This run uses the IHP SG13G2 PDK with a modified .lib file. The gates' delay, capacitance and power values were changed, so the results differ from those of the original IHP SG13G2. The other PDK files (.lef, .gds, wire RC) are unchanged.

**src/rtl/universal_shift_register_if.sv**
```systemverilog
// Bus bundle for the universal shift register: per-cycle mode control,
// serial inputs, parallel load word, sequencer handshake and the register view.
interface universal_shift_register_if #(
  parameter int WIDTH = 8,
  parameter int CNT_W = $clog2(WIDTH + 1)
);
  logic [2:0]       mode;
  logic             sin_lsb;
  logic             sin_msb;
  logic [WIDTH-1:0] parallel_in;
  logic             start;
  logic [CNT_W-1:0] shift_len;
  logic             auto_dir;
  logic             auto_rot;
  logic [WIDTH-1:0] q;
  logic             serial_out_msb;
  logic             serial_out_lsb;
  logic             busy;
  logic             done;

  // Requester side: drives controls and data, observes register and status.
  modport master (
    output mode, sin_lsb, sin_msb, parallel_in, start, shift_len, auto_dir, auto_rot,
    input  q, serial_out_msb, serial_out_lsb, busy, done
  );

  // Register side.
  modport slave (
    input  mode, sin_lsb, sin_msb, parallel_in, start, shift_len, auto_dir, auto_rot,
    output q, serial_out_msb, serial_out_lsb, busy, done
  );
endinterface

```
**src/rtl/universal_shift_register.sv**
```systemverilog
// WIDTH-bit universal shift register with per-cycle mode control (hold,
// shift, rotate, load) and an autonomous N-step shift sequencer with a
// start/busy/done handshake. Both ends are exposed serially.
module universal_shift_register #(
  parameter int WIDTH = 8,
  parameter int CNT_W = $clog2(WIDTH + 1)
) (
  input  logic                       clk,
  input  logic                       reset,
  universal_shift_register_if.slave  bus
);

  typedef enum logic [1:0] {
    IDLE  = 2'd0,
    SHIFT = 2'd1,
    DONE  = 2'd2
  } state_t;

  localparam logic [2:0] MODE_HOLD = 3'd0;
  localparam logic [2:0] MODE_SHL  = 3'd1;
  localparam logic [2:0] MODE_SHR  = 3'd2;
  localparam logic [2:0] MODE_ROL  = 3'd3;
  localparam logic [2:0] MODE_ROR  = 3'd4;
  localparam logic [2:0] MODE_LOAD = 3'd5;

  localparam logic [CNT_W-1:0] LEN_MAX = CNT_W'(WIDTH);

  state_t           state, state_next;
  logic [WIDTH-1:0] word, word_next;
  logic [CNT_W-1:0] cnt, cnt_next;
  logic             dir_lat, dir_next;
  logic             rot_lat, rot_next;
  logic [CNT_W-1:0] len_clamped;

  // One step of the register: dir 0 = toward MSB, 1 = toward LSB; rot
  // recirculates the end bit instead of taking the serial input.
  function automatic logic [WIDTH-1:0] step_word(
    input logic [WIDTH-1:0] cur,
    input logic             dir,
    input logic             rot,
    input logic             in_lsb,
    input logic             in_msb
  );
    logic [WIDTH-1:0] res;
    if (!dir)
      res = {cur[WIDTH-2:0], (rot ? cur[WIDTH-1] : in_lsb)};
    else
      res = {(rot ? cur[0] : in_msb), cur[WIDTH-1:1]};
    return res;
  endfunction

  assign len_clamped = (bus.shift_len > LEN_MAX) ? LEN_MAX : bus.shift_len;

  // State, register word, counter and latched sequence direction/rotate.
  always_ff @(posedge clk or posedge reset) begin
    if (reset) begin
      state   <= IDLE;
      word    <= '0;
      cnt     <= '0;
      dir_lat <= 1'b0;
      rot_lat <= 1'b0;
    end else begin
      state   <= state_next;
      word    <= word_next;
      cnt     <= cnt_next;
      dir_lat <= dir_next;
      rot_lat <= rot_next;
    end
  end

  // Next-state logic: mode operations in IDLE, start takes priority and
  // launches the sequencer; SHIFT steps until the counter runs out.
  always_comb begin
    state_next = state;
    word_next  = word;
    cnt_next   = cnt;
    dir_next   = dir_lat;
    rot_next   = rot_lat;
    unique case (state)
      IDLE: begin
        if (bus.start) begin
          dir_next   = bus.auto_dir;
          rot_next   = bus.auto_rot;
          cnt_next   = len_clamped;
          state_next = (len_clamped != '0) ? SHIFT : DONE;
        end else begin
          case (bus.mode)
            MODE_SHL:  word_next = step_word(word, 1'b0, 1'b0, bus.sin_lsb, bus.sin_msb);
            MODE_SHR:  word_next = step_word(word, 1'b1, 1'b0, bus.sin_lsb, bus.sin_msb);
            MODE_ROL:  word_next = step_word(word, 1'b0, 1'b1, bus.sin_lsb, bus.sin_msb);
            MODE_ROR:  word_next = step_word(word, 1'b1, 1'b1, bus.sin_lsb, bus.sin_msb);
            MODE_LOAD: word_next = bus.parallel_in;
            default:   word_next = word;
          endcase
        end
      end
      SHIFT: begin
        word_next = step_word(word, dir_lat, rot_lat, bus.sin_lsb, bus.sin_msb);
        cnt_next  = cnt - CNT_W'(1);
        if (cnt == CNT_W'(1))
          state_next = DONE;
      end
      DONE: begin
        state_next = IDLE;
      end
      default: begin
        state_next = IDLE;
      end
    endcase
  end

  assign bus.q              = word;
  assign bus.serial_out_msb = word[WIDTH-1];
  assign bus.serial_out_lsb = word[0];
  assign bus.busy           = (state == SHIFT);
  assign bus.done           = (state == DONE);

endmodule
```
**src/flat_wrapper.sv**
```systemverilog
// flat-port wrapper written by rule: the top's interface ports become plain ports
module universal_shift_register_flat 
#(
  parameter int WIDTH = 8,
  parameter int CNT_W = $clog2(WIDTH + 1)
)
  (clk, reset, bus_mode, bus_sin_lsb, bus_sin_msb, bus_parallel_in, bus_start, bus_shift_len, bus_auto_dir, bus_auto_rot, bus_q, bus_serial_out_msb, bus_serial_out_lsb, bus_busy, bus_done);
  universal_shift_register_if #(.WIDTH(WIDTH), .CNT_W(CNT_W)) bus_i ();
  input  logic clk;
  input  logic reset;
  input wire logic [$bits(bus_i.mode)-1:0] bus_mode;
  input wire logic [$bits(bus_i.sin_lsb)-1:0] bus_sin_lsb;
  input wire logic [$bits(bus_i.sin_msb)-1:0] bus_sin_msb;
  input wire logic [$bits(bus_i.parallel_in)-1:0] bus_parallel_in;
  input wire logic [$bits(bus_i.start)-1:0] bus_start;
  input wire logic [$bits(bus_i.shift_len)-1:0] bus_shift_len;
  input wire logic [$bits(bus_i.auto_dir)-1:0] bus_auto_dir;
  input wire logic [$bits(bus_i.auto_rot)-1:0] bus_auto_rot;
  output wire logic [$bits(bus_i.q)-1:0] bus_q;
  output wire logic [$bits(bus_i.serial_out_msb)-1:0] bus_serial_out_msb;
  output wire logic [$bits(bus_i.serial_out_lsb)-1:0] bus_serial_out_lsb;
  output wire logic [$bits(bus_i.busy)-1:0] bus_busy;
  output wire logic [$bits(bus_i.done)-1:0] bus_done;
  assign bus_i.mode = bus_mode;
  assign bus_i.sin_lsb = bus_sin_lsb;
  assign bus_i.sin_msb = bus_sin_msb;
  assign bus_i.parallel_in = bus_parallel_in;
  assign bus_i.start = bus_start;
  assign bus_i.shift_len = bus_shift_len;
  assign bus_i.auto_dir = bus_auto_dir;
  assign bus_i.auto_rot = bus_auto_rot;
  assign bus_q = bus_i.q;
  assign bus_serial_out_msb = bus_i.serial_out_msb;
  assign bus_serial_out_lsb = bus_i.serial_out_lsb;
  assign bus_busy = bus_i.busy;
  assign bus_done = bus_i.done;
  universal_shift_register #(.WIDTH(WIDTH), .CNT_W(CNT_W)) u_core (.clk(clk), .reset(reset), .bus(bus_i));
endmodule
```
**config.mk**
```make
export PLATFORM = ihp-sg13g2
export DESIGN_NAME = universal_shift_register_flat
export DESIGN_NICKNAME = d
export VERILOG_FILES = /design/src/rtl/universal_shift_register_if.sv /design/src/rtl/universal_shift_register.sv /design/src/flat_wrapper.sv
export SDC_FILE = /design/constraint.sdc
export NUM_CORES = 1
export LEC_CHECK = 0
export BUFFER_PORTS_ARGS = -buffer_cell sg13g2_buf_1
export CORE_MARGIN = 24
export CORE_UTILIZATION = 55
export DETAILED_ROUTE_END_ITERATION = 8
export LIB_FILES = /design/modified/sg13g2_stdcell_typ_1p20V_25C.lib
export PLACE_DENSITY = 0.9
export SYNTH_ARGS = -nofsm -noshare
export SYNTH_HDL_FRONTEND = slang
export SYNTH_SLANG_ARGS = --single-unit
```
**constraint.sdc**
```tcl
create_clock -name clk -period 1.25 [get_ports clk]
set_input_delay 0.0625 -clock clk [delete_from_list [all_inputs] [get_ports clk]]
set_output_delay 0.0625 -clock clk [all_outputs]
set_load 0.05 [all_outputs]
```
**ihp-sg13g2_excerpts/config.mk**
```make
# Some lines of ihp-sg13g2/config.mk
# A value set with ?= is a default, which the design's own settings replace.
export DONT_USE_CELLS += \
sg13g2_lgcp_1 \
sg13g2_sighold \
sg13g2_slgcp_1 \
sg13g2_dfrbp_2
export IO_PLACER_V ?= Metal2
export IO_PLACER_H ?= Metal3
export CORE_MARGIN ?= 17.5
export PLACE_DENSITY ?= 0.65
export MIN_ROUTING_LAYER    ?= Metal2
export MAX_ROUTING_LAYER    ?= Metal5
```
**ihp-sg13g2_excerpts/tech.lef**
```lef
# Some lines of ihp-sg13g2/lef/sg13g2_tech.lef
LAYER Metal1
  TYPE ROUTING ;
  DIRECTION HORIZONTAL ;
  PITCH 0.42 ;
  WIDTH 0.16 ;
END Metal1
LAYER Metal2
  TYPE ROUTING ;
  DIRECTION VERTICAL ;
  PITCH 0.48 ;
  WIDTH 0.20 ;
END Metal2
LAYER Metal3
  TYPE ROUTING ;
  DIRECTION HORIZONTAL ;
  PITCH 0.42 ;
  WIDTH 0.20 ;
END Metal3
LAYER Metal4
  TYPE ROUTING ;
  DIRECTION VERTICAL ;
  PITCH 0.48 ;
  WIDTH 0.20 ;
END Metal4
LAYER Metal5
  TYPE ROUTING ;
  DIRECTION HORIZONTAL ;
  PITCH 0.42 ;
  WIDTH 0.20 ;
END Metal5
# Some lines of ihp-sg13g2/lef/sg13g2_stdcell.lef
SITE CoreSite
  CLASS CORE ;
  SIZE 0.48 BY 3.78 ;
END CoreSite
```
**ihp-sg13g2_excerpts/setRC.tcl**
```tcl
# Some lines of ihp-sg13g2/setRC.tcl
# Resistance in kohm and capacitance in pF, per um of wire. Final timing uses extracted values instead.
set_layer_rc -layer Metal2 -resistance 2.53519E-03 -capacitance 1.69121E-04
set_layer_rc -layer Metal3 -resistance 1.54329E-03 -capacitance 1.82832E-04
set_layer_rc -layer Metal4 -resistance 6.31424E-04 -capacitance 1.66454E-04
set_layer_rc -layer Metal5 -resistance 6.84051E-04 -capacitance 8.57431E-05
set_wire_rc -signal -resistance 2.07259E-03 -capacitance 1.73072E-04
set_wire_rc -clock -resistance 2.48603E-03 -capacitance 1.44812E-04
```
**ihp-sg13g2_excerpts/modified/cells.lib**
```liberty
/* Modified .lib (not the original IHP SG13G2 values) */
/* An excerpt, not the whole library; the values are the modified ones that the flow read. Cells:
   for some kinds of gate, the type with the most instances after synthesis of the first run. It
   also covers part of the worst setup path after synthesis of the first run. Some of that path's
   arcs have their delay table, with only the index points near the path's slews and loads. Of an
   arc's conditions, only those that set its delay on the path are kept. Further tables are
   examples, with their first few index points only. Everything else is left out. */
/* /design/modified/sg13g2_stdcell_typ_1p20V_25C.lib (modified) */
library (sg13g2_stdcell_typ_1p20V_25C) {
  delay_model : table_lookup;
  capacitive_load_unit (1,pf);
  leakage_power_unit : "1pW";
  time_unit : "1ns";
  voltage_unit : "1V";
  nom_voltage : 1.2;
  power_lut_template (POWER_7x7ds1) {
    variable_1 : input_transition_time;
    variable_2 : total_output_net_capacitance;
  }
  lu_table_template (TIMING_DELAY_7x7ds1) {
    variable_1 : input_net_transition;
    variable_2 : total_output_net_capacitance;
  }
  power_lut_template (passive_POWER_7x1ds1) {
    variable_1 : input_transition_time;
  }
  cell (sg13g2_a21o_1) {
    area : 12.7008;
    pin (X) {
      direction : "output";
      function : "((A1*A2)+B1)";
      max_capacitance : 0.3;
      timing () {
        related_pin : "A1";
        timing_sense : positive_unate;
        timing_type : combinational;
        when : "!B1";
        cell_rise (TIMING_DELAY_7x7ds1) {
          index_1 ("0.0186, 0.0966");
          index_2 ("0.001, 0.0234");
          values ( \
            "0.0936917, 0.175694", \
            "0.135306, 0.217452" \
          );
        }
      }
    }
    pin (A1) {
      direction : "input";
      capacitance : 0.00266323;
    }
    pin (A2) {
      direction : "input";
      capacitance : 0.00275119;
    }
    pin (B1) {
      direction : "input";
      capacitance : 0.002579;
    }
  }
  cell (sg13g2_a21oi_1) {
    area : 9.072;
    cell_leakage_power : 103.029;
    pin (Y) {
      direction : "output";
      function : "!((A1*A2)+B1)";
      max_capacitance : 0.3;
    }
    pin (A1) {
      direction : "input";
      capacitance : 0.00295364;
    }
    pin (A2) {
      direction : "input";
      capacitance : 0.0029885;
    }
    pin (B1) {
      direction : "input";
      capacitance : 0.00282072;
    }
  }
  cell (sg13g2_and2_1) {
    area : 9.072;
    cell_leakage_power : 183.021;
    pin (X) {
      direction : "output";
      function : "(A*B)";
      max_capacitance : 0.3;
      timing () {
        related_pin : "A";
        timing_sense : positive_unate;
        timing_type : combinational;
        cell_rise (TIMING_DELAY_7x7ds1) {
          index_1 ("0.0186, 0.0966, 0.174");
          index_2 ("0.001, 0.0234");
          values ( \
            "0.0822089, 0.167502", \
            "0.122124, 0.208624", \
            "0.148318, 0.235842" \
          );
        }
      }
    }
    pin (A) {
      direction : "input";
      capacitance : 0.00277139;
    }
    pin (B) {
      direction : "input";
      capacitance : 0.00276437;
    }
  }
  cell (sg13g2_buf_1) {
    area : 7.2576;
    cell_leakage_power : 86.0473;
    pin (X) {
      direction : "output";
      function : "A";
      max_capacitance : 0.3;
    }
    pin (A) {
      direction : "input";
      capacitance : 0.0028066;
    }
  }
  cell (sg13g2_buf_2) {
    area : 9.072;
    pin (X) {
      direction : "output";
      function : "A";
      max_capacitance : 0.6;
      timing () {
        related_pin : "A";
        timing_sense : positive_unate;
        timing_type : combinational;
        cell_rise (TIMING_DELAY_7x7ds1) {
          index_1 ("0.0186, 0.0966");
          index_2 ("0.001, 0.0468, 0.078");
          values ( \
            "0.0454153, 0.102224, 0.137673", \
            "0.0757418, 0.133426, 0.168836" \
          );
        }
      }
    }
    pin (A) {
      direction : "input";
      capacitance : 0.00324788;
    }
  }
  cell (sg13g2_dfrbpq_1) {
    area : 48.9888;
    cell_leakage_power : 418.623;
    pin (Q) {
      direction : "output";
      function : "IQ";
      max_capacitance : 0.3;
      timing () {
        related_pin : "CLK";
        timing_sense : non_unate;
        timing_type : rising_edge;
        cell_fall (TIMING_DELAY_7x7ds1) {
          index_1 ("0.0186, 0.0966");
          index_2 ("0.0234, 0.039, 0.0648");
          values ( \
            "0.192389, 0.224233, 0.27679", \
            "0.227105, 0.259075, 0.311605" \
          );
        }
      }
    }
    pin (CLK) {
      direction : "input";
      capacitance : 0.00240962;
      internal_power () {
        rise_power (passive_POWER_7x1ds1) {
          index_1 ("0.0186, 0.0966");
          values ( \
            "0.0198842, 0.0191889" \
          );
        }
      }
    }
    pin (D) {
      direction : "input";
      capacitance : 0.00123507;
    }
    pin (RESET_B) {
      direction : "input";
      capacitance : 0.00442539;
    }
    ff (IQ,IQN) {
      clear : "RESET_B'";
      clocked_on : "CLK";
      next_state : "D";
    }
  }
  cell (sg13g2_inv_1) {
    area : 5.4432;
    cell_leakage_power : 43.4722;
    pin (Y) {
      direction : "output";
      function : "!(A)";
      max_capacitance : 0.3;
      timing () {
        related_pin : "A";
        timing_sense : negative_unate;
        timing_type : combinational;
        cell_rise (TIMING_DELAY_7x7ds1) {
          index_1 ("0.0186, 0.0966, 0.174");
          index_2 ("0.001, 0.0234, 0.039");
          values ( \
            "0.0158348, 0.0653706, 0.0986655", \
            "0.0306717, 0.0980818, 0.132703", \
            "0.0380837, 0.123993, 0.162652" \
          );
        }
      }
    }
    pin (A) {
      direction : "input";
      capacitance : 0.00324022;
    }
  }
  cell (sg13g2_mux2_1) {
    area : 18.144;
    cell_leakage_power : 231.559;
    pin (X) {
      direction : "output";
      function : "(!S*A0)+(S*A1)";
      max_capacitance : 0.3;
      timing () {
        related_pin : "A0";
        timing_sense : positive_unate;
        timing_type : combinational;
        cell_rise (TIMING_DELAY_7x7ds1) {
          index_1 ("0.0186, 0.0966, 0.174");
          index_2 ("0.001, 0.0234");
          values ( \
            "0.0956479, 0.181146", \
            "0.138643, 0.224544", \
            "0.167901, 0.254883" \
          );
        }
      }
      internal_power () {
        related_pin : "S";
        rise_power (POWER_7x7ds1) {
          index_1 ("0.0186, 0.0966, 0.174");
          index_2 ("0.001, 0.0234, 0.039");
          values ( \
            "0.0176089, 0.0183473, 0.0184006", \
            "0.0174317, 0.0181327, 0.018246", \
            "0.0173712, 0.0179348, 0.0180543" \
          );
        }
      }
    }
    pin (A0) {
      direction : "input";
      capacitance : 0.00308641;
    }
    pin (A1) {
      direction : "input";
      capacitance : 0.00320192;
    }
    pin (S) {
      direction : "input";
      capacitance : 0.00560584;
    }
  }
  cell (sg13g2_nand2b_1) {
    area : 9.072;
    cell_leakage_power : 136.335;
    pin (Y) {
      direction : "output";
      function : "!(!A_N*B)";
      max_capacitance : 0.3;
    }
    pin (A_N) {
      direction : "input";
      capacitance : 0.00248882;
    }
    pin (B) {
      direction : "input";
      capacitance : 0.00335816;
    }
  }
  cell (sg13g2_nand2b_2) {
    area : 14.5152;
    pin (Y) {
      direction : "output";
      function : "!(!A_N*B)";
      max_capacitance : 0.6;
      timing () {
        related_pin : "A_N";
        timing_sense : positive_unate;
        timing_type : combinational;
        cell_fall (TIMING_DELAY_7x7ds1) {
          index_1 ("0.0186, 0.0966");
          index_2 ("0.001, 0.0468");
          values ( \
            "0.0884243, 0.197645", \
            "0.128506, 0.237963" \
          );
        }
      }
    }
    pin (A_N) {
      direction : "input";
      capacitance : 0.00244164;
    }
    pin (B) {
      direction : "input";
      capacitance : 0.00623338;
    }
  }
  cell (sg13g2_nor2b_1) {
    area : 9.072;
    cell_leakage_power : 165.428;
    pin (Y) {
      direction : "output";
      function : "!(A+!B_N)";
      max_capacitance : 0.3;
      timing () {
        related_pin : "A";
        timing_sense : negative_unate;
        timing_type : combinational;
        cell_rise (TIMING_DELAY_7x7ds1) {
          index_1 ("0.0186, 0.0966, 0.174");
          index_2 ("0.001, 0.0234");
          values ( \
            "0.0490976, 0.233642", \
            "0.0809732, 0.28267", \
            "0.0981567, 0.329155" \
          );
        }
      }
    }
    pin (A) {
      direction : "input";
      capacitance : 0.0026896;
    }
    pin (B_N) {
      direction : "input";
      capacitance : 0.00208466;
    }
  }
  cell (sg13g2_o21ai_1) {
    area : 9.072;
    cell_leakage_power : 148.169;
    pin (Y) {
      direction : "output";
      function : "!((A1+A2)*B1)";
      max_capacitance : 0.3;
      timing () {
        related_pin : "B1";
        timing_sense : negative_unate;
        timing_type : combinational;
        when : "(!A1 * A2)";
        cell_rise (TIMING_DELAY_7x7ds1) {
          index_1 ("0.0186, 0.0966, 0.174");
          index_2 ("0.001, 0.0234");
          values ( \
            "0.0304051, 0.120481", \
            "0.0579907, 0.170817", \
            "0.0725143, 0.212802" \
          );
        }
      }
      internal_power () {
        related_pin : "B1";
        rise_power (POWER_7x7ds1) {
          index_1 ("0.0186, 0.0966");
          index_2 ("0.001, 0.0234, 0.039");
          values ( \
            "0.00307253, 0.00400427, 0.00399044", \
            "0.00279428, 0.00357606, 0.00364676" \
          );
        }
      }
    }
    pin (A1) {
      direction : "input";
      capacitance : 0.00394471;
    }
    pin (A2) {
      direction : "input";
      capacitance : 0.0039085;
    }
    pin (B1) {
      direction : "input";
      capacitance : 0.00375527;
    }
  }
  cell (sg13g2_or3_1) {
    area : 12.7008;
    cell_leakage_power : 149.965;
    pin (X) {
      direction : "output";
      function : "(A+B+C)";
      max_capacitance : 0.3;
      timing () {
        related_pin : "A";
        timing_sense : positive_unate;
        timing_type : combinational;
        cell_rise (TIMING_DELAY_7x7ds1) {
          index_1 ("0.0186, 0.0966, 0.174");
          index_2 ("0.001, 0.0234");
          values ( \
            "0.0897334, 0.183754", \
            "0.146564, 0.241133", \
            "0.185202, 0.281289" \
          );
        }
      }
    }
    pin (A) {
      direction : "input";
      capacitance : 0.00243858;
    }
    pin (B) {
      direction : "input";
      capacitance : 0.00237597;
    }
    pin (C) {
      direction : "input";
      capacitance : 0.0022589;
    }
  }
  cell (sg13g2_xnor2_1) {
    area : 14.5152;
    cell_leakage_power : 214.244;
    pin (Y) {
      direction : "output";
      function : "!(A^B)";
      max_capacitance : 0.3;
      timing () {
        related_pin : "A";
        timing_sense : non_unate;
        timing_type : combinational;
        cell_rise (TIMING_DELAY_7x7ds1) {
          index_1 ("0.0186, 0.0966");
          index_2 ("0.001, 0.0234");
          values ( \
            "0.0429729, 0.147268", \
            "0.0647309, 0.172681" \
          );
        }
      }
    }
    pin (A) {
      direction : "input";
      capacitance : 0.00674615;
    }
    pin (B) {
      direction : "input";
      capacitance : 0.00610597;
    }
  }
}
```
Results with the modified .lib:
# --- The excerpt's cells in the synthesized netlist of the first run ---
synth_cell_usage:
  columns: ["cell_type", "n", "total_area_um2"]
  rows:
  - ["o21ai_1", 22, 199.6]
  - ["dfrbpq_1", 16, 783.8]
  - ["nor2b_1", 12, 108.9]
  - ["a21oi_1", 11, 99.8]
  - ["nand2b_1", 10, 90.7]
  - ["mux2_1", 9, 163.3]
  - ["inv_1", 9, 49.0]
  - ["and2_1", 8, 72.6]
  - ["buf_1", 4, 29.0]
  - ["buf_2", 3, 27.2]
  - ["a21o_1", 2, 25.4]
  - ["or3_1", 2, 25.4]
  - ["nand2b_2", 1, 14.5]
  - ["xnor2_1", 1, 14.5]
  - ["types not in the excerpt (16)", 51, 565.7]
  - ["all cells", 161, 2269.4]

# --- Cell delays on the worst setup path before layout of the first run ---
# Ideal clock, no wire load.
synth_launch:
  path_type: "register to register"
  launch_clock_arrival_ns: 0.0000
synth_arcs:
  columns: ["cell_type", "pins", "edges", "input_slew_ns", "load_cap_pF", "arc_delay_ns", "t_out_ns"]
  rows:
  - ["dfrbpq_1", "CLK->Q", "rise->fall", 0.0000, 0.0308, 0.1993, 0.1993]
  - ["nand2b_2", "A_N->Y", "fall->fall", 0.0927, 0.0234, 0.1800, 0.3793]
  - ["inv_1", "A->Y", "fall->rise", 0.0880, 0.0061, 0.0438, 0.4231]
  - ["buf_2", "A->X", "rise->rise", 0.0354, 0.0310, 0.0893, 0.5124]
  - ["buf_2", "A->X", "rise->rise", 0.0596, 0.0768, 0.1527, 0.6651]
  - ["a21oi_1", "B1->Y", "rise->fall", 0.1334, 0.0036, 0.0695, 0.7346]
  - ["o21ai_1", "B1->Y", "fall->rise", 0.0947, 0.0027, 0.0656, 0.8002]
  - ["a21o_1", "A1->X", "rise->rise", 0.0899, 0.0012, 0.1326, 0.9327]
synth_capture:
  t_arrival_ns: 0.9327
  required_time_ns: 1.1412
  path_slack_ns: 0.2084

Results with the modified .lib:
==> results of run 1 <==
-- report_power, final --
| part | total (mW) | switching (mW) | internal [mW] |
|---|---|---|---|
| Sequential | 2.14 | 0.240 | 1.90 |
| Clock | 0.242 | 0.108 | 0.134 |
| Combinational | 1.88 | 0.942 | 0.941 |
| Total | 4.27 | 1.29 | 2.98 |
-- kinds of logic after synthesis --
logic type / after synthesis / synth area share [%]
and+or+nand+nor: 62 / 26.2
buffers and inverters: 18 / 5.92
DFF: 16 / 34.5
AOI/OAI and AO/OA: 54 / 24.8
muxes: 9 / 7.20
xor gates and xnor gates: 2 / 1.28
-- synthesized netlist by cell type, types with 2 or more instances --
master / n
nor2b_1: 12
o21ai_1: 22
a221oi_1: 7
nor3_1: 2
nand3b_1: 2
inv_1: 9
nand4_1: 2
and2_1: 8
buf_2: 3
and3_1: 4
buf_4: 2
a21oi_1: 11
nand2b_1: 10
or3_1: 2
nor4_1: 3
nor2_1: 11
a22oi_1: 10
a21o_1: 2
a21oi_2: 2
mux2_1: 9
buf_1: 4
dfrbpq_1: 16
-- flip-flops by register name, indices dropped and copies added, names as in the netlist --
signal / count
u_core.bus.q: 8
u_core.cnt: 4
u_core.state: 2
u_core.dir_lat: 1
u_core.rot_lat: 1
-- stage by stage --
step	setup slack [ns]	instances	util, %
after floorplan	0.208	161	-
after detailed placement	0.0882	199	65.4
after global routing	0.0360	204	66.6
final	0.116	204	66.6
after global placement	0.164	199	65.4
after CTS	0.125	204	66.6
-- layout by cell type (no fill, tap or decap), drive strengths merged --
cell	count
buf	52
o21ai	22
dfrbpq	16
nor2b	13
a21oi	13
nor2	12
nand2b	11
a22oi	10
inv	9
mux2	9
and2	8
a221oi	7
and3	4
nor4	3
nor3	2
or3	2
a21o	2
nand3b	2
nand4	2
xor2	1
xnor2	1
nand2	1
and4	1
nand3	1
-- per-layer routing --
layer	wire, um	global-route usage, %	share of wire (%)	vias up
Metal1	-	-	-	679
Metal5	38	0	0.69	-
Metal4	415	0	7.5	6
Metal2	2990	18.2	54	583
Metal3	2090	8.46	38	72
-- cell type report --
class	count	area (um^2)	share of cell area [%]
Sequential cell	16	784	30.5
Inverter	9	49.0	1.91
Multi-Input combinational cell	127	1350	52.6
Timing Repair Buffer	47	341	13.3
Clock buffer	5	45.4	1.76
-- worst paths after layout --
| path | startpoint | to | slack, ns | cells past startpoint |
|---|---|---|---|---|
| setup reg to reg | u_core.state[0] | u_core.bus.q[1] | 0.12 | 6 |
| max in group asynchronous | reset | u_core.bus.q[6] | 0.92 | 3 |
| setup / recovery | u_core.state[0] | u_core.bus.q[1] | 0.12 | 6 |
| min in group clk | bus_auto_rot | u_core.rot_lat | 0.11 | 2 |
| hold / removal | reset | u_core.cnt[2] | 0.09 | 2 |
| hold reg to reg | u_core.cnt[2] | u_core.cnt[2] | 0.33 | 2 |
==> out/summary.txt, run 1 <==
Status: completed
Final nets: 228
Synth Flop Type: dfrbpq_1
Worst EP arrival: 1.18 ns
Antenna cell count: 0
Syn Std Cell Area: 2270 um^2
Largest net degree at the start of global routing: 9
Worst-Margin Slew: 0.402 ns
Tap cells: 0
CTS root buffer: buf_2
Leak pwr: 76.9 nW
Cell Pwr Density: 1660 nW/um^2
Vias: 1,340
Clock Tree Buf Depth: 2
Hold_ws: 0.0938 ns
#FFs+latches synth: 16
Area Overhead vs Synth: 13.3%
RSZ-0062 raised after global routing: false
CP Launch Type: flop
Tmin final: 1.13 ns
Synth Warn #: 1
Num CTS Buffers: 5
CP Data Required Time: 1.29 ns
PortBufs: 33
Routed wire per std cell: 27.1 um
Critical Path Max Stage Delay: 0.21 ns
Filler cells: 201
Max-slew headroom: 84.0%
Post_cts resized: 0
Pins Over Slew Limit: 0
CP Max Fanout: 8
Mapped Cells: 161
Max-fanout violation count: 0
Tot GR Track Use: 6.36%
Post-CTS Setup Bufs: 0
Buf+Inv Stages, Crit Path: 2
Core ar.: 3860 um^2
Largest delay share family, worst path: buffers and inverters
Post-Synthesis Net Count: 183
# IOs: 34
Sequential area share after synthesis: 34.5%
Initial antenna violation count: 0
Peak supply drop: 19.0 mV
Post-DP HPWL: 4500 um
Die width: 112 um
Initial DRC count: 178
Final Hold Fails: 0
Crit path kind: reg2reg
Std-Cell Rows: 16
Max Clock Freq: 882 MHz
Area leader, netlist: dfrbpq_1
First-pass GRT wire length: 8710 um
Worst path slowest cell: dfrbpq_1
Post-route ant nets: 0
Top cells by area, synth: dfrbpq_1, o21ai_1, mux2_1
Setup_tns: 0 ns
Cell Chain, Critical Path: nand2b_2 > inv_1 > buf_1 > a21oi_1 > a22oi_1 > mux2_1
Clock Pin Slew Worst Setup and Hold Paths: 0.05 ns
Final Setup Violations: 0
Drt total wl: 5530 um
Post-synth cell types: 30
Final Total Pwr: 4.27 mW
Vias/cell: 6.57
Synth top area share: 34.5%
Detailed Routing Iterations Pass 1: 4
Fin crit share: 90.7%
CTS tree: built
Worst Setup End Kind: flop
Number of global-route vias before repair: 1,338
Initial Util: 58.8%
Drc violations: 0
Clock Skews: 0.00975 ns
Syn_area_per_cell: 14.1 um^2
Die ar.: 12,600 um^2
Worst-Skew Late Latency: 0.15 ns
CTS Sinks: 16
Share of cells above drive strength 1: 4.90%
Die height: 112 um
Final Cell Area: 2570 um^2
H-Tree Level Count: 2
Gr ovfl total: 0
Max cap viols: 0
Routability congestion estimate from global placement: 0.499
CTS Hold Bufs: 0
Placed Area: 2530 um^2
Hold WC Path Type: in2async
No activity file was read; power rests on OpenSTA's default activity.
==> run 2, diff against run 1 <==
Settings changed: ABC_AREA from default to 1, MAX_ROUTING_LAYER from default to Metal4, PLACE_DENSITY 0.9 to 0.89, SETUP_SLACK_MARGIN from default to 0.4.
Results with the modified .lib:
==> out/summary.txt, run 2 <==
H-Tree Level Count: 2 (unchanged)
Worst EP arrival: 0.97 ns (-0.21 ns)
Hold_sp: bus_shift_len[0]
#FFs+latches synth: 16 (unchanged)
Number of global-route vias before repair: 1,374 (+2.7%)
Core ar.: 3890 um^2 (+0.75%)
Cell Chain, Critical Path: nor2_2 > nand4_1 > nand2_2 > inv_4 > buf_8 > nand2_2 > inv_2 > a21oi_2
Area leader, netlist: dfrbpq_1
Min-Delay Path Depth: 3
Share of cells above drive strength 1: 28.0% (+23 points)
Top cells by area, synth: dfrbpq_1, nand2_1, inv_1
Cell Pwr Density: 1620 nW/um^2 (-2.6%)
Worst Setup End Kind: flop
First-pass GRT wire length: 8180 um (-6.1%)
Reg2reg setup slack: 0.31 ns (+0.19 ns)
Worst path slowest cell: dfrbpq_2
Worst-Skew Late Latency: 0.15 ns (about the same)
Die ar.: 12,700 um^2 (+0.87%)
Drc violations: 0 (unchanged)
CP Data Required Time: 1.28 ns (about the same)
Hold Path End: u_core.cnt[0]
Worst-Margin Slew: 0.311 ns (-0.0913 ns)
Routability congestion estimate from global placement: 0.640 (+28%)
Max cap viols: 0 (unchanged)
Metal3 Usage GRT: 9.46% (+1.0 points)
Largest delay share family, worst path: simple AND/OR/NAND/NOR gates
Filler cells: 179 (-11%)
Max-fanout violation count: 0 (unchanged)
Largest net degree at the start of global routing: 9 (unchanged)
Sequential area share after synthesis: 34.0% (-0.52 points)
GRT busiest layer: Metal2
Post-Synthesis Net Count: 214 (+17%)
DRT Metal2 WL: 2730 um (-8.4%)
Tap cells: 0 (unchanged)
Area Overhead vs Synth: 26.1%
Max reg flops: 8 (unchanged)
Synth Flop Type: dfrbpq_1
PortBufs: 33 (unchanged)
Post-synth cell types: 21 (-30%)
Peak supply drop: 18.8 mV (-0.97%)
Post-DP HPWL: 3790 um (-16%)
Synth top area share: 34.0% (-0.52 points)
Leak pwr: 68.0 nW (-12%)
# IOs: 34 (unchanged)
Synth Warn #: 1 (unchanged)
Commonest cells after routing, fill and taps aside: buf_1, inv_1, nand2_1
Routed wire per std cell: 22.3 um (-18%)
Final Hold Fails: 0 (unchanged)
Placed insts: 227 (+14%)
Worst r2r src: u_core.state[1]
Vias: 1,467 (+9.5%)
Final Setup Violations: 0 (unchanged)
R2R cell count: 8 (+2)
Clock Skews: 0.00727 ns (-0.00248 ns)
CTS Hold Bufs: 0 (unchanged)
Initial antenna violation count: 0 (unchanged)
Most frequent cell after synthesis: inv_1
Clock Tree Buf Depth: 2 (unchanged)
Tmin final: 0.940 ns (-0.194 ns)
Final cell count without fillers: 254 (+25%)
Crit path kind: reg2reg
CTS Sinks: 16 (unchanged)
Vias/cell: 5.78 (-12%)
Max-slew headroom: 87.6% (+3.6 points)
CTS tree: built
Syn_area_per_cell: 12.0 um^2 (-15%)
Reg-to-reg endpoint: u_core.bus.q[6]
Buf+Inv Stages, Crit Path: 3 (+1)
Initial Util: 59.2% (+0.45 points)
Clock Pin Slew Worst Setup and Hold Paths: 0.05 ns (about the same)
CP Launch Type: flop
RSZ-0062 raised after global routing: true
Hold WC Path Type: in2reg
Metal2 usage: 15.0% (-3.2 points)
DR WL Metal4: 480 um (+16%)
GR Util Metal4: 0.152% (+0.15 points)
Num CTS Buffers: 5 (unchanged)
Setup_tns: 0 ns (unchanged)
Mapped Cells: 192 (+19%)
CTS root buffer: buf_2
Commonest cells in the netlist: inv_1, nand2_1, a21oi_1, o21ai_1
Final Total Pwr: 4.70 mW (+10%)
Die width: 113 um (+0.43%)
Final nets: 278 (+22%)
Die height: 113 um (+0.43%)
Pins Over Slew Limit: 0 (unchanged)
Drt total wl: 5670 um (+2.7%)
Post-route ant nets: 0 (unchanged)
Detailed Routing Iterations Pass 1: 4 (unchanged)
Tot GR Track Use: 8.32% (+2.0 points)
Syn Std Cell Area: 2300 um^2 (+1.5%)
CP Max Fanout: 8 (unchanged)
Critical Path Max Stage Delay: 0.19 ns (-0.02 ns)
Commonest non-fill, non-tap cell in the layout: buf_1
Metal3 routed WL: 2460 um (+18%)
Fin crit share: 75.2% (-16 points)
Antenna cell count: 0 (unchanged)
Most used cell, CP: nand2_2
Initial DRC count: 139 (-22%)
Std-Cell Rows: 16 (unchanged)
Max Clock Freq: 1060 MHz (+21%)
Gr ovfl total: 0 (unchanged)
Status: completed
## run 2: cell count changes after synthesis, moves of 8 or more
cell      before  now
and2_1         8    0
inv_1          9   35
nand3_1        1   12
nand2b_1      10    1
nand2_1        1   32
a22oi_1       10    2
nand2_2        0   16
## run 2: area by class of cell
class | count | area, um^2 | share of cell area (%)
Timing Repair Buffer | 63 | 537 | 18.5
Multi-Input combinational cell | 132 | 1290 | 44.4
Sequential cell | 16 | 791 | 27.2
Clock buffer | 5 | 45.4 | 1.56
Inverter | 38 | 241 | 8.31
## run 2: stage by stage
stage          utilization, %  hold WS, ns  area, um^2  setup slack (ns)
5_1_grt                  74.7        0.104        2900             0.239
6_report                 74.7        0.108        2900             0.310
4_1_cts                  70.7        0.101        2750             0.369
2_1_floorplan               -        0.183        2310             0.395
3_3_place_gp             65.3        0.257        2540             0.205
3_5_place_dp             65.3        0.265        2540             0.187
## run 2: worst max-delay path by stage
stage	cells after the start	startpoint	endpoint	slack (ns)
after floorplan	7	u_core.state[1]	u_core.bus.q[2]	0.40
after global routing	8	u_core.state[1]	u_core.bus.q[6]	0.24
after detailed placement	7	u_core.state[1]	u_core.bus.q[1]	0.19
final	8	u_core.state[1]	u_core.bus.q[6]	0.31
after CTS	8	u_core.state[0]	u_core.bus.q[6]	0.37
after global placement	8	bus_mode[0]	u_core.bus.q[5]	0.20
## run 2: logic make-up (layout without fill, tap and decap cells)
kind of cell / after synthesis / count (layout) / synth area share (%)
muxes: 2 / 2 / 1.57
DFF: 16 / 16 / 34.0
buffers and inverters: 44 / 106 / 12.7
AOI/OAI and AO/OA: 46 / 46 / 20.2
and+or+nand+nor: 84 / 84 / 31.6
## run 2: what timing repair did
| item | CTS | global route |
|---|---|---|
| endpoints found under the hold margin | 0 | 0 |
| gates resized for setup | 24 | 17 |
| pin swaps | 10 | 13 |
| setup endpoints to repair | 11 | 14 |
| setup buffers | 9 | 13 |
## run 2: power breakdown
group | internal, mW | switching [mW]
registers | 1.92 | 0.222
clock network | 0.134 | 0.120
logic | 1.07 | 1.24
total | 3.12 | 1.58
## run 2: routing by layer
metal / up-vias / share of wire (%)
Metal1: 754 / -
Metal5: - / 0
Metal2: 618 / 48
Metal4: 0 / 8.5
Metal3: 95 / 43
## run 2: worst register-to-register path, stage by stage (launching register included)
cell and delay [ns]:
dfrbpq_2 0.19, nor2_2 0.10, nand4_1 0.17, nand2_2 0.11
inv_4 0.06, buf_8 0.07, nand2_2 0.03, inv_2 0.03
a21oi_2 0.07
